## config.mk

```make
export PLATFORM = asap7
export DESIGN_NAME = regfile_sb
export DESIGN_NICKNAME = d
export VERILOG_FILES = /design/src/rtl/regfile_sb.sv
export SDC_FILE = /design/constraint.sdc
export NUM_CORES = 1
export LEC_CHECK = 0
export ABC_AREA = 1
export BUFFER_PORTS_ARGS = -buffer_cell BUFx2_ASAP7_75t_R
export CAP_MARGIN = 20
export CORE_MARGIN = 1.2
export CORE_UTILIZATION = 60
export CORNER = WC
export CTS_CLUSTER_DIAMETER = 15
export DETAILED_ROUTE_END_ITERATION = 10
export HOLD_SLACK_MARGIN = 2.0
export PLACE_DENSITY_LB_ADDON = 0.25
export REMOVE_ABC_BUFFERS = 1
export SLEW_MARGIN = 10
export SYNTH_ARGS = -nofsm -noshare
export SYNTH_HDL_FRONTEND = slang
export SYNTH_SLANG_ARGS = --single-unit
```

## constraint.sdc

```tcl
# times in ps, capacitances in fF
create_clock -name clk -period 770 [get_ports clk]
set_input_delay 38.5 -clock clk [delete_from_list [all_inputs] [get_ports clk]]
set_output_delay 38.5 -clock clk [all_outputs]
set_load 2 [all_outputs]
```

## src/rtl/regfile_sb.sv

```systemverilog
// Two-read/one-write register file with a per-register scoreboard.
// Reads are registered, bypass a same-cycle write, and flag reads of locked registers.
module regfile_sb #(
    parameter  int DATA_W   = 8,
    parameter  int NUM_REGS = 4,
    localparam int SEL_W    = $clog2(NUM_REGS)
) (
    input  logic                clk,
    input  logic                reset_,
    input  logic [SEL_W-1:0]    rd_sel_0,
    input  logic                rd_en_0,
    input  logic [SEL_W-1:0]    rd_sel_1,
    input  logic                rd_en_1,
    input  logic [SEL_W-1:0]    wr_sel,
    input  logic                wr_en,
    input  logic [DATA_W-1:0]   wr_data,
    input  logic [SEL_W-1:0]    lock_sel,
    input  logic                lock_en,
    output logic [DATA_W-1:0]   rd_data_0,
    output logic [DATA_W-1:0]   rd_data_1,
    output logic                rd_busy_0,
    output logic                rd_busy_1,
    output logic [NUM_REGS-1:0] busy_vec
);

    logic [NUM_REGS-1:0][DATA_W-1:0] regs_q, regs_d;
    logic [NUM_REGS-1:0]             busy_q, busy_d;
    logic [1:0][DATA_W-1:0]          rd_data_q, rd_data_d;
    logic [1:0]                      rd_busy_q, rd_busy_d;
    logic [1:0][SEL_W-1:0]           rd_sel;
    logic [1:0]                      rd_en;

    assign rd_sel = {rd_sel_1, rd_sel_0};
    assign rd_en  = {rd_en_1, rd_en_0};

    always_comb begin
        regs_d = regs_q;
        busy_d = busy_q;
        if (wr_en) begin
            regs_d[wr_sel] = wr_data;
            busy_d[wr_sel] = 1'b0;
        end
        // Applied after the clear so a new lock on the written register wins.
        if (lock_en)
            busy_d[lock_sel] = 1'b1;
    end

    always_comb begin
        rd_data_d = '0;
        rd_busy_d = '0;
        for (int p = 0; p < 2; p++) begin
            if (rd_en[p]) begin
                if (wr_en && (wr_sel == rd_sel[p]))
                    rd_data_d[p] = wr_data;
                else
                    rd_data_d[p] = regs_q[rd_sel[p]];
                // Pre-edge scoreboard: a same-cycle lock does not flag this read.
                rd_busy_d[p] = busy_q[rd_sel[p]] && !(wr_en && (wr_sel == rd_sel[p]));
            end
        end
    end

    always_ff @(posedge clk) begin
        if (!reset_) begin
            regs_q    <= '0;
            busy_q    <= '0;
            rd_data_q <= '0;
            rd_busy_q <= '0;
        end else begin
            regs_q    <= regs_d;
            busy_q    <= busy_d;
            rd_data_q <= rd_data_d;
            rd_busy_q <= rd_busy_d;
        end
    end

    assign rd_data_0 = rd_data_q[0];
    assign rd_data_1 = rd_data_q[1];
    assign rd_busy_0 = rd_busy_q[0];
    assign rd_busy_1 = rd_busy_q[1];
    assign busy_vec  = busy_q;

endmodule

```

==> impl_metrics.py, run 1 <==
metrics = {
    "die": {
        "die_height_um": 11.2,
        "io_pins": 44,
        "die_x_um": 11.2,
        "dieArea_um2": 126,
        "std_cell_rows": 32,
        "initial_core_util": 0.620,
        "fp.coreArea_um2": 75.6,
    },
    "yosys": {
        "async_reset_ff_frac": 0,
        "synth_adder_area_share": 0,
        "synth_compound_area_frac": 0.311,
        "yosys.area_share.simple": 0.246,
        "synth_common_cells": "AOI21x1 (59), DFFHQNx1 (54), NOR2x1 (54)",
        "yosysTopAreaCellShare": 0.336,
        "synth_cell_type_count": 24,
        "yosysSeqAreaShare": 0.336,
        "synth_area_leaders": "DFFHQNx1 (34%), AOI21x1 (15%), NOR2x1 (10%)",
        "synth_top_flop_cell": "DFFHQNx1",
        "avgSynthCellArea_um2": 0.121,
        "synth-xor-area-share": 0.0103,
        "synth_area_um2": 46.9,
        "syn_inst": 389,
        "yosys_warnings": 1,
        "yosysTopAreaCell": "DFFHQNx1",
        "yosysMostFrequentCell": "AOI21x1",
        "synth_comb_area_leader": "compound AO/OA/AOI/OAI gates",
        "synth_seq_cells": 54,
    },
    "worst_setup_path": {
        "cp.required_ps": 833,
        "cp_top_family": "buffers and inverters",
        "crit_path_end_kind": "flip-flop",
        "cpPeakStageDelay_ps": 157,
        "crit_chain": "BUFx2 > INVx1 > NAND3x1 > AOI21x1 > NOR2x1 > NOR2x1",
        "critical_path_class": "in2reg",
        "crit_buf_inv": 2,
        "critPathMostFrequentCell": "NOR2x1",
        "critical_path_arrival_ps": 477,
        "ff2ff_setup_slack_ps": 498,
        "startpoint_type": "primary input",
        "crit_fanout": 27,
        "critPathSlowestCell": "INVx1",
    },
    "clock_network": {
        "post_cts_resized": 0,
        "cts_made_buffers": 5,
        "clk_pin_slew_ps": 68,
        "cts-root-buf": "BUFx2",
        "htree_levels": 2,
        "cts_setup_buffers": 0,
        "cts.sinks": 54,
        "cts_buffer_depth": 2,
        "cts_tree": "done",
        "insertion_delay_ps": 87,
    },
    "placed_design": {
        "gp_congestion": 0.557,
        "place_ws_ps": 264,
        "place_area_um2": 49.9,
        "port_buffers": 43,
        "dp_hpwl_um": 655,
    },
    "grt": {
        "grt_pass1_wl_um": 1430,
        "grt_overflow": 0,
        "grt_pass1_vias": 3071,
        "track_usage": 0.0881,
        "grt_max_degree": 35,
    },
    "layout": {
        "multi_input_area_um2": 26.6,
        "seq_area_um2": 15.7,
        "final_net_count": 455,
        "layout-drive-gt1-share": 0.194,
        "nFillCells": 445,
        "finalInstanceArea_um2": 51.5,
        "syn2layout_area_growth_pct": 9.92,
        "diodes": 0,
    },
    "min_path": {
        "hp-class": "in2reg",
    },
    "routing": {
        "drtAntennaViolNets": 0,
        "wl_per_cell_um": 1.76,
        "routed-wl-m4_um": 82,
        "wirelength_um": 875,
        "m3_length_um": 439,
        "vias_per_cell": 6.54,
        "wl_m2_um": 321,
        "dr.first_iter.drc_count": 55,
        "num_vias": 3250,
        "drc": 0,
        "firstDrtPassIters": 3,
    },
    "outcome": {
        "status": "finished, final reports clean",
    },
    "timing": {
        "setup_viol": 0,
        "setup_tns_ps": 0,
        "period_minus_slack_ps": 414,
        "setup_ws_ps": 356,
        "whs_ps": 6.24,
        "finalHoldViolCount": 0,
        "relSlewSlack": 0.256,
        "worstMarginPinSlew_ps": 238,
        "grt_setup_unrepaired": "false",
        "layout_worst_path_cycle_share": 0.537,
        "skew_ps": 9.01,
        "slew_violations": 0,
        "fmax_mhz": 2420,
    },
    "job": {
        "cap_violations": 0,
    },
    "pwr": {
        "power.total_mw": 0.130,
        "power.density_mw_per_mm2": 2530,
        "p_leak_nw": 550,
        "ir_drop_v": 0.000920,
    },
}
## stage by stage
| step | util | cells |
|---|---|---|
| 2_1_floorplan | - | 367 |
| 3_3_place_gp | 0.660 | 475 |
| 3_5_place_dp | 0.660 | 475 |
| 4_1_cts | 0.680 | 495 |
| 5_1_grt | 0.682 | 497 |
| 6_report | 0.682 | 497 |
## timing repair
action	CTS	global route
endpoints found under the hold margin	20	2
hold buffers	13	2
setup endpoints to repair	0	0
## metal layers
layer  part of all wire  up-vias  GRT usage
M7                    0        -          0
M6                    0        0          0
M5                0.037        0     0.0223
M4                0.094       31     0.0196
M3                 0.50      174      0.184
M2                 0.37     1716      0.200
M1                    -     1329          -
## power breakdown
group / total [mW] / switching, mW / internal [mW]
sequential: 0.0725 / 0.00302 / 0.0693
clock: 0.0262 / 0.0190 / 0.00720
combinational: 0.0318 / 0.0193 / 0.0121
total: 0.130 / 0.0413 / 0.0887
## worst reg2reg max path, stage delays in order (launching register included)
cell and delay [ps]:
DFFHQNx1 114, AOI21x1 29, OAI21x1 27, NAND2x1 33
NOR2x1 23, NOR2x1 23
## placed cells by master, fill, tap and decap left out, types with 2 or more instances in the layout
master    Yosys  final
DFFHQNx1     54     54
AND3x1        7      7
XOR2x2        2      2
AO21x1       35     35
NOR2x1       54     54
OAI21x1      37     37
NAND2x1      45     45
OR3x1         2      2
INVx1        47     47
AND2x2        6      6
NAND3x1       7      7
INVx2         6      6
BUFx2        13     66
AOI21x1      59     59
## final cells by class
cell class | count | share of cell area
Clock buffer | 7 | 0.00990
Inverter | 54 | 0.0484
Sequential cell | 54 | 0.306
Tap cell | 64 | 0.0362
Multi-Input combinational cell | 259 | 0.516
Timing Repair Buffer | 59 | 0.0835
## kinds of logic after synthesis
logic type,after synthesis
AO/OA/AOI/OAI,133
buffers and inverters,76
XOR/XNOR,3
AND/OR/NAND/NOR,123
flip-flops,54
## registers in the layout, summed over array words and instances, names as in the netlist
name,cells
busy_vec,4
rd_busy_q,2
rd_data_0,8
rd_data_1,8
regs_q,32
## final timing paths
kind	startpoint	endpoint	cells past startpoint
worst min register to register	regs_q[6]	regs_q[6]	1
worst max register to register	regs_q[12]	rd_data_0[4]	5
worst max-delay path	rd_sel_0[0]	rd_data_0[3]	6
worst min-delay path	wr_data[6]	rd_data_1[6]	4
Note: power is estimated with default switching activity, not from simulation.
==> run 2, diff against run 1 <==
--- a/config.mk
+++ b/config.mk
@@ -5,11 +5,11 @@
 export SDC_FILE = /design/constraint.sdc
 export NUM_CORES = 1
 export LEC_CHECK = 0
-export ABC_AREA = 1
+export ABC_AREA = 0
 export BUFFER_PORTS_ARGS = -buffer_cell BUFx2_ASAP7_75t_R
 export CAP_MARGIN = 20
 export CORE_MARGIN = 1.2
-export CORE_UTILIZATION = 60
+export CORE_UTILIZATION = 53
 export CORNER = WC
 export CTS_CLUSTER_DIAMETER = 15
 export DETAILED_ROUTE_END_ITERATION = 10
==> constraint.sdc (replaced) <==
# times in ps, capacitances in fF
create_clock -name clk -period 340 [get_ports clk]
set_input_delay 17 -clock clk [delete_from_list [all_inputs] [get_ports clk]]
set_output_delay 17 -clock clk [all_outputs]
set_load 2 [all_outputs]
==> run 2 against run 1 <==
  * Sequential cell count did not move
  * Die area up 8.3%
  * Global-route usage down 0.78 points
  * Area after synthesis down 2.3%
  * Power grew 130%
  * First-iteration DRC count rose by 130%
  * Critical endpoint is now rd_data_0[4]
  * Largest cell class unchanged
  * Highest routed layer unchanged
==> impl_metrics.py, run 2 <==
metrics = {
    "pwr": {
        "power.density_mw_per_mm2": 6220,
        "ir_drop_v": 0.00212,
        "p_leak_nw": 559,
    },
    "layout": {
        "final_cell_mix": "BUFx2 (77), NAND2x1 (70), OA211x2 (70)",
        "largest_reg_flops": 32,
        "diodes": 0,
        "finalInstanceArea_um2": 47.3,
        "largest_register": "regs_q",
        "layout-drive-gt1-share": 0.479,
        "syn2layout_area_growth_pct": 3.28,
        "final_net_count": 410,
        "final_common_cell": "BUFx2",
    },
    "timing": {
        "period_minus_slack_ps": 294,
        "layout_worst_path_cycle_share": 0.864,
        "relSlewSlack": 0.611,
        "fmax_mhz": 3400,
        "grt_setup_unrepaired": "false",
        "finalHoldViolCount": 0,
        "setup_viol": 0,
        "setup_tns_ps": 0,
        "slew_violations": 0,
        "worstMarginPinSlew_ps": 124,
        "skew_ps": 9.15,
    },
    "clock_network": {
        "cts-root-buf": "BUFx2",
        "cts.sinks": 54,
        "cts_tree": "done",
        "cts_buffer_depth": 2,
        "cts_made_buffers": 5,
        "post_cts_resized": 0,
        "insertion_delay_ps": 86,
        "clk_pin_slew_ps": 73,
        "htree_levels": 2,
    },
    "grt": {
        "grt_pass1_vias": 2847,
        "grt_util_m3": 0.167,
        "m2_usage": 0.184,
        "gr-max-usage-layer": "M2",
        "grt_max_degree": 25,
        "grt_overflow": 0,
        "grt_pass1_wl_um": 1400,
        "track_usage": 0.0803,
        "m4_usage": 0.0211,
    },
    "yosys": {
        "async_reset_ff_frac": 0,
        "synth_seq_cells": 54,
        "synth_area_um2": 45.8,
        "synth_area_leaders": "DFFHQNx1 (34%), OA211x2 (18%), NAND2x1 (13%)",
        "avgSynthCellArea_um2": 0.123,
        "synth_cell_type_count": 17,
        "yosys_warnings": 1,
        "yosysTopAreaCellShare": 0.344,
        "synth_top_flop_cell": "DFFHQNx1",
        "synth_common_cells": "NAND2x1 (70), OA211x2 (70), DFFHQNx1 (54)",
        "yosysTopAreaCell": "DFFHQNx1",
        "syn_inst": 373,
        "yosysSeqAreaShare": 0.344,
    },
    "worst_setup_path": {
        "critical_path_arrival_ps": 379,
        "crit_path_start": "regs_q[28]",
        "startpoint_type": "flip-flop",
        "timing.rr.start": "regs_q[28]",
        "crit_buf_inv": 0,
        "critPathSlowestCell": "DFFHQNx1",
        "endpoint": "rd_data_0[4]",
        "ff2ff_setup_slack_ps": 46,
        "cp.required_ps": 426,
        "cpPeakStageDelay_ps": 114,
        "crit_chain": "NAND2x1 > OA211x2 > AO221x1 > OA211x2",
        "r2r-end": "rd_data_0[4]",
        "crit_fanout": 3,
        "crit_path_end_kind": "flip-flop",
        "critical_path_class": "reg2reg",
        "reg2reg_depth": 4,
        "cp_top_family": "compound AO/OA/AOI/OAI gates",
        "crit_cells": 4,
        "critPathMostFrequentCell": "OA211x2",
    },
    "routing": {
        "drtAntennaViolNets": 0,
        "wl_per_cell_um": 2.01,
        "firstDrtPassIters": 4,
        "vias_per_cell": 7.03,
        "dr.first_iter.drc_count": 125,
        "drc": 0,
        "num_vias": 3190,
        "wirelength_um": 912,
    },
    "die": {
        "die_x_um": 11.7,
        "die_height_um": 11.7,
        "dieArea_um2": 137,
        "initial_core_util": 0.557,
        "io_pins": 44,
        "std_cell_rows": 33,
        "fp.coreArea_um2": 82.3,
    },
    "placed_design": {
        "port_buffers": 43,
        "gp_congestion": 0.595,
        "dp_hpwl_um": 630,
        "place_area_um2": 45.4,
    },
    "outcome": {
        "status": "finished, final reports clean",
    },
    "job": {
        "cap_violations": 0,
    },
    "min_path": {
        "hp-class": "in2reg",
    },
}
[run 2: cell types whose count changed after synthesis, moves of 7 or more]
| cell | before | now |
|---|---|---|
| NOR2x1 | 54 | 0 |
| AOI21x1 | 59 | 0 |
| AND3x1 | 7 | 0 |
| OA211x2 | 0 | 70 |
| NAND2x1 | 45 | 70 |
| OA21x2 | 0 | 16 |
| OAI21x1 | 37 | 0 |
| AO21x1 | 35 | 0 |
| AO221x1 | 0 | 16 |
| NAND3x1 | 7 | 0 |
| BUFx3 | 5 | 52 |
[run 2: cells by family after synthesis]
kind of cell,synth area share
and+or+nand+nor,0.157
AOI/OAI and AO/OA,0.275
buffers and inverters,0.210
DFF,0.344
xor gates and xnor gates,0.0146
[run 2: metrics by stage]
step                      utilization  total power [mW]  instances  setup slack (ps)  hold WS [ps]
final                           0.575             0.294        454              46.2          6.40
after global routing            0.575             0.303        454              42.6          2.55
after CTS                       0.570             0.294        448              47.8          2.24
after detailed placement        0.551             0.235        428              34.2          84.2
after global placement          0.551             0.234        428              40.3          84.4
after floorplan                     -             0.210        299              73.2          27.9
[run 2: repair_timing]
action	in CTS	in global routing
hold endpoints to repair	52	29
setup buffers	0	0
hold buffers	13	6
[run 2: report_power, final]
group / switching [mW] / internal [mW]
combinational: 0.0317 / 0.0364
sequential: 0.00587 / 0.158
clock: 0.0447 / 0.0172
[run 2: layer usage]
metal / wire (um) / vias up
M4: 99 / 24
M3: 449 / 208
M6: 0 / 0
M7: 0 / -
M2: 340 / 1722
M1: - / 1236
M5: 21 / 0
[run 2: worst min-delay path by stage]
stage	start	to	slack, ps	cells past startpoint
after global routing	wr_data[2]	rd_data_1[2]	3	3
after CTS	wr_data[7]	regs_q[7]	2	3
final	wr_data[2]	rd_data_1[2]	6	3
after floorplan	reset_	busy_vec[0]	28	1
after detailed placement	wr_data[3]	regs_q[11]	84	2
after global placement	wr_data[3]	regs_q[19]	84	2
[run 2: worst register-to-register path: stages, from the launching register on]
cell and delay, ps:
DFFHQNx1 114, NAND2x1 21, OA211x2 56, AO221x1 46
OA211x2 56
[run 2: final cells by class]
type	instances	area, um^2
multi-input combinational	192	20.4
tap	66	1.92
inverter	53	2.33
fill	448	35.0
clock buffer	6	0.481
clock inverter	1	0.0729
sequential	54	15.7
timing repair buffer	82	6.30
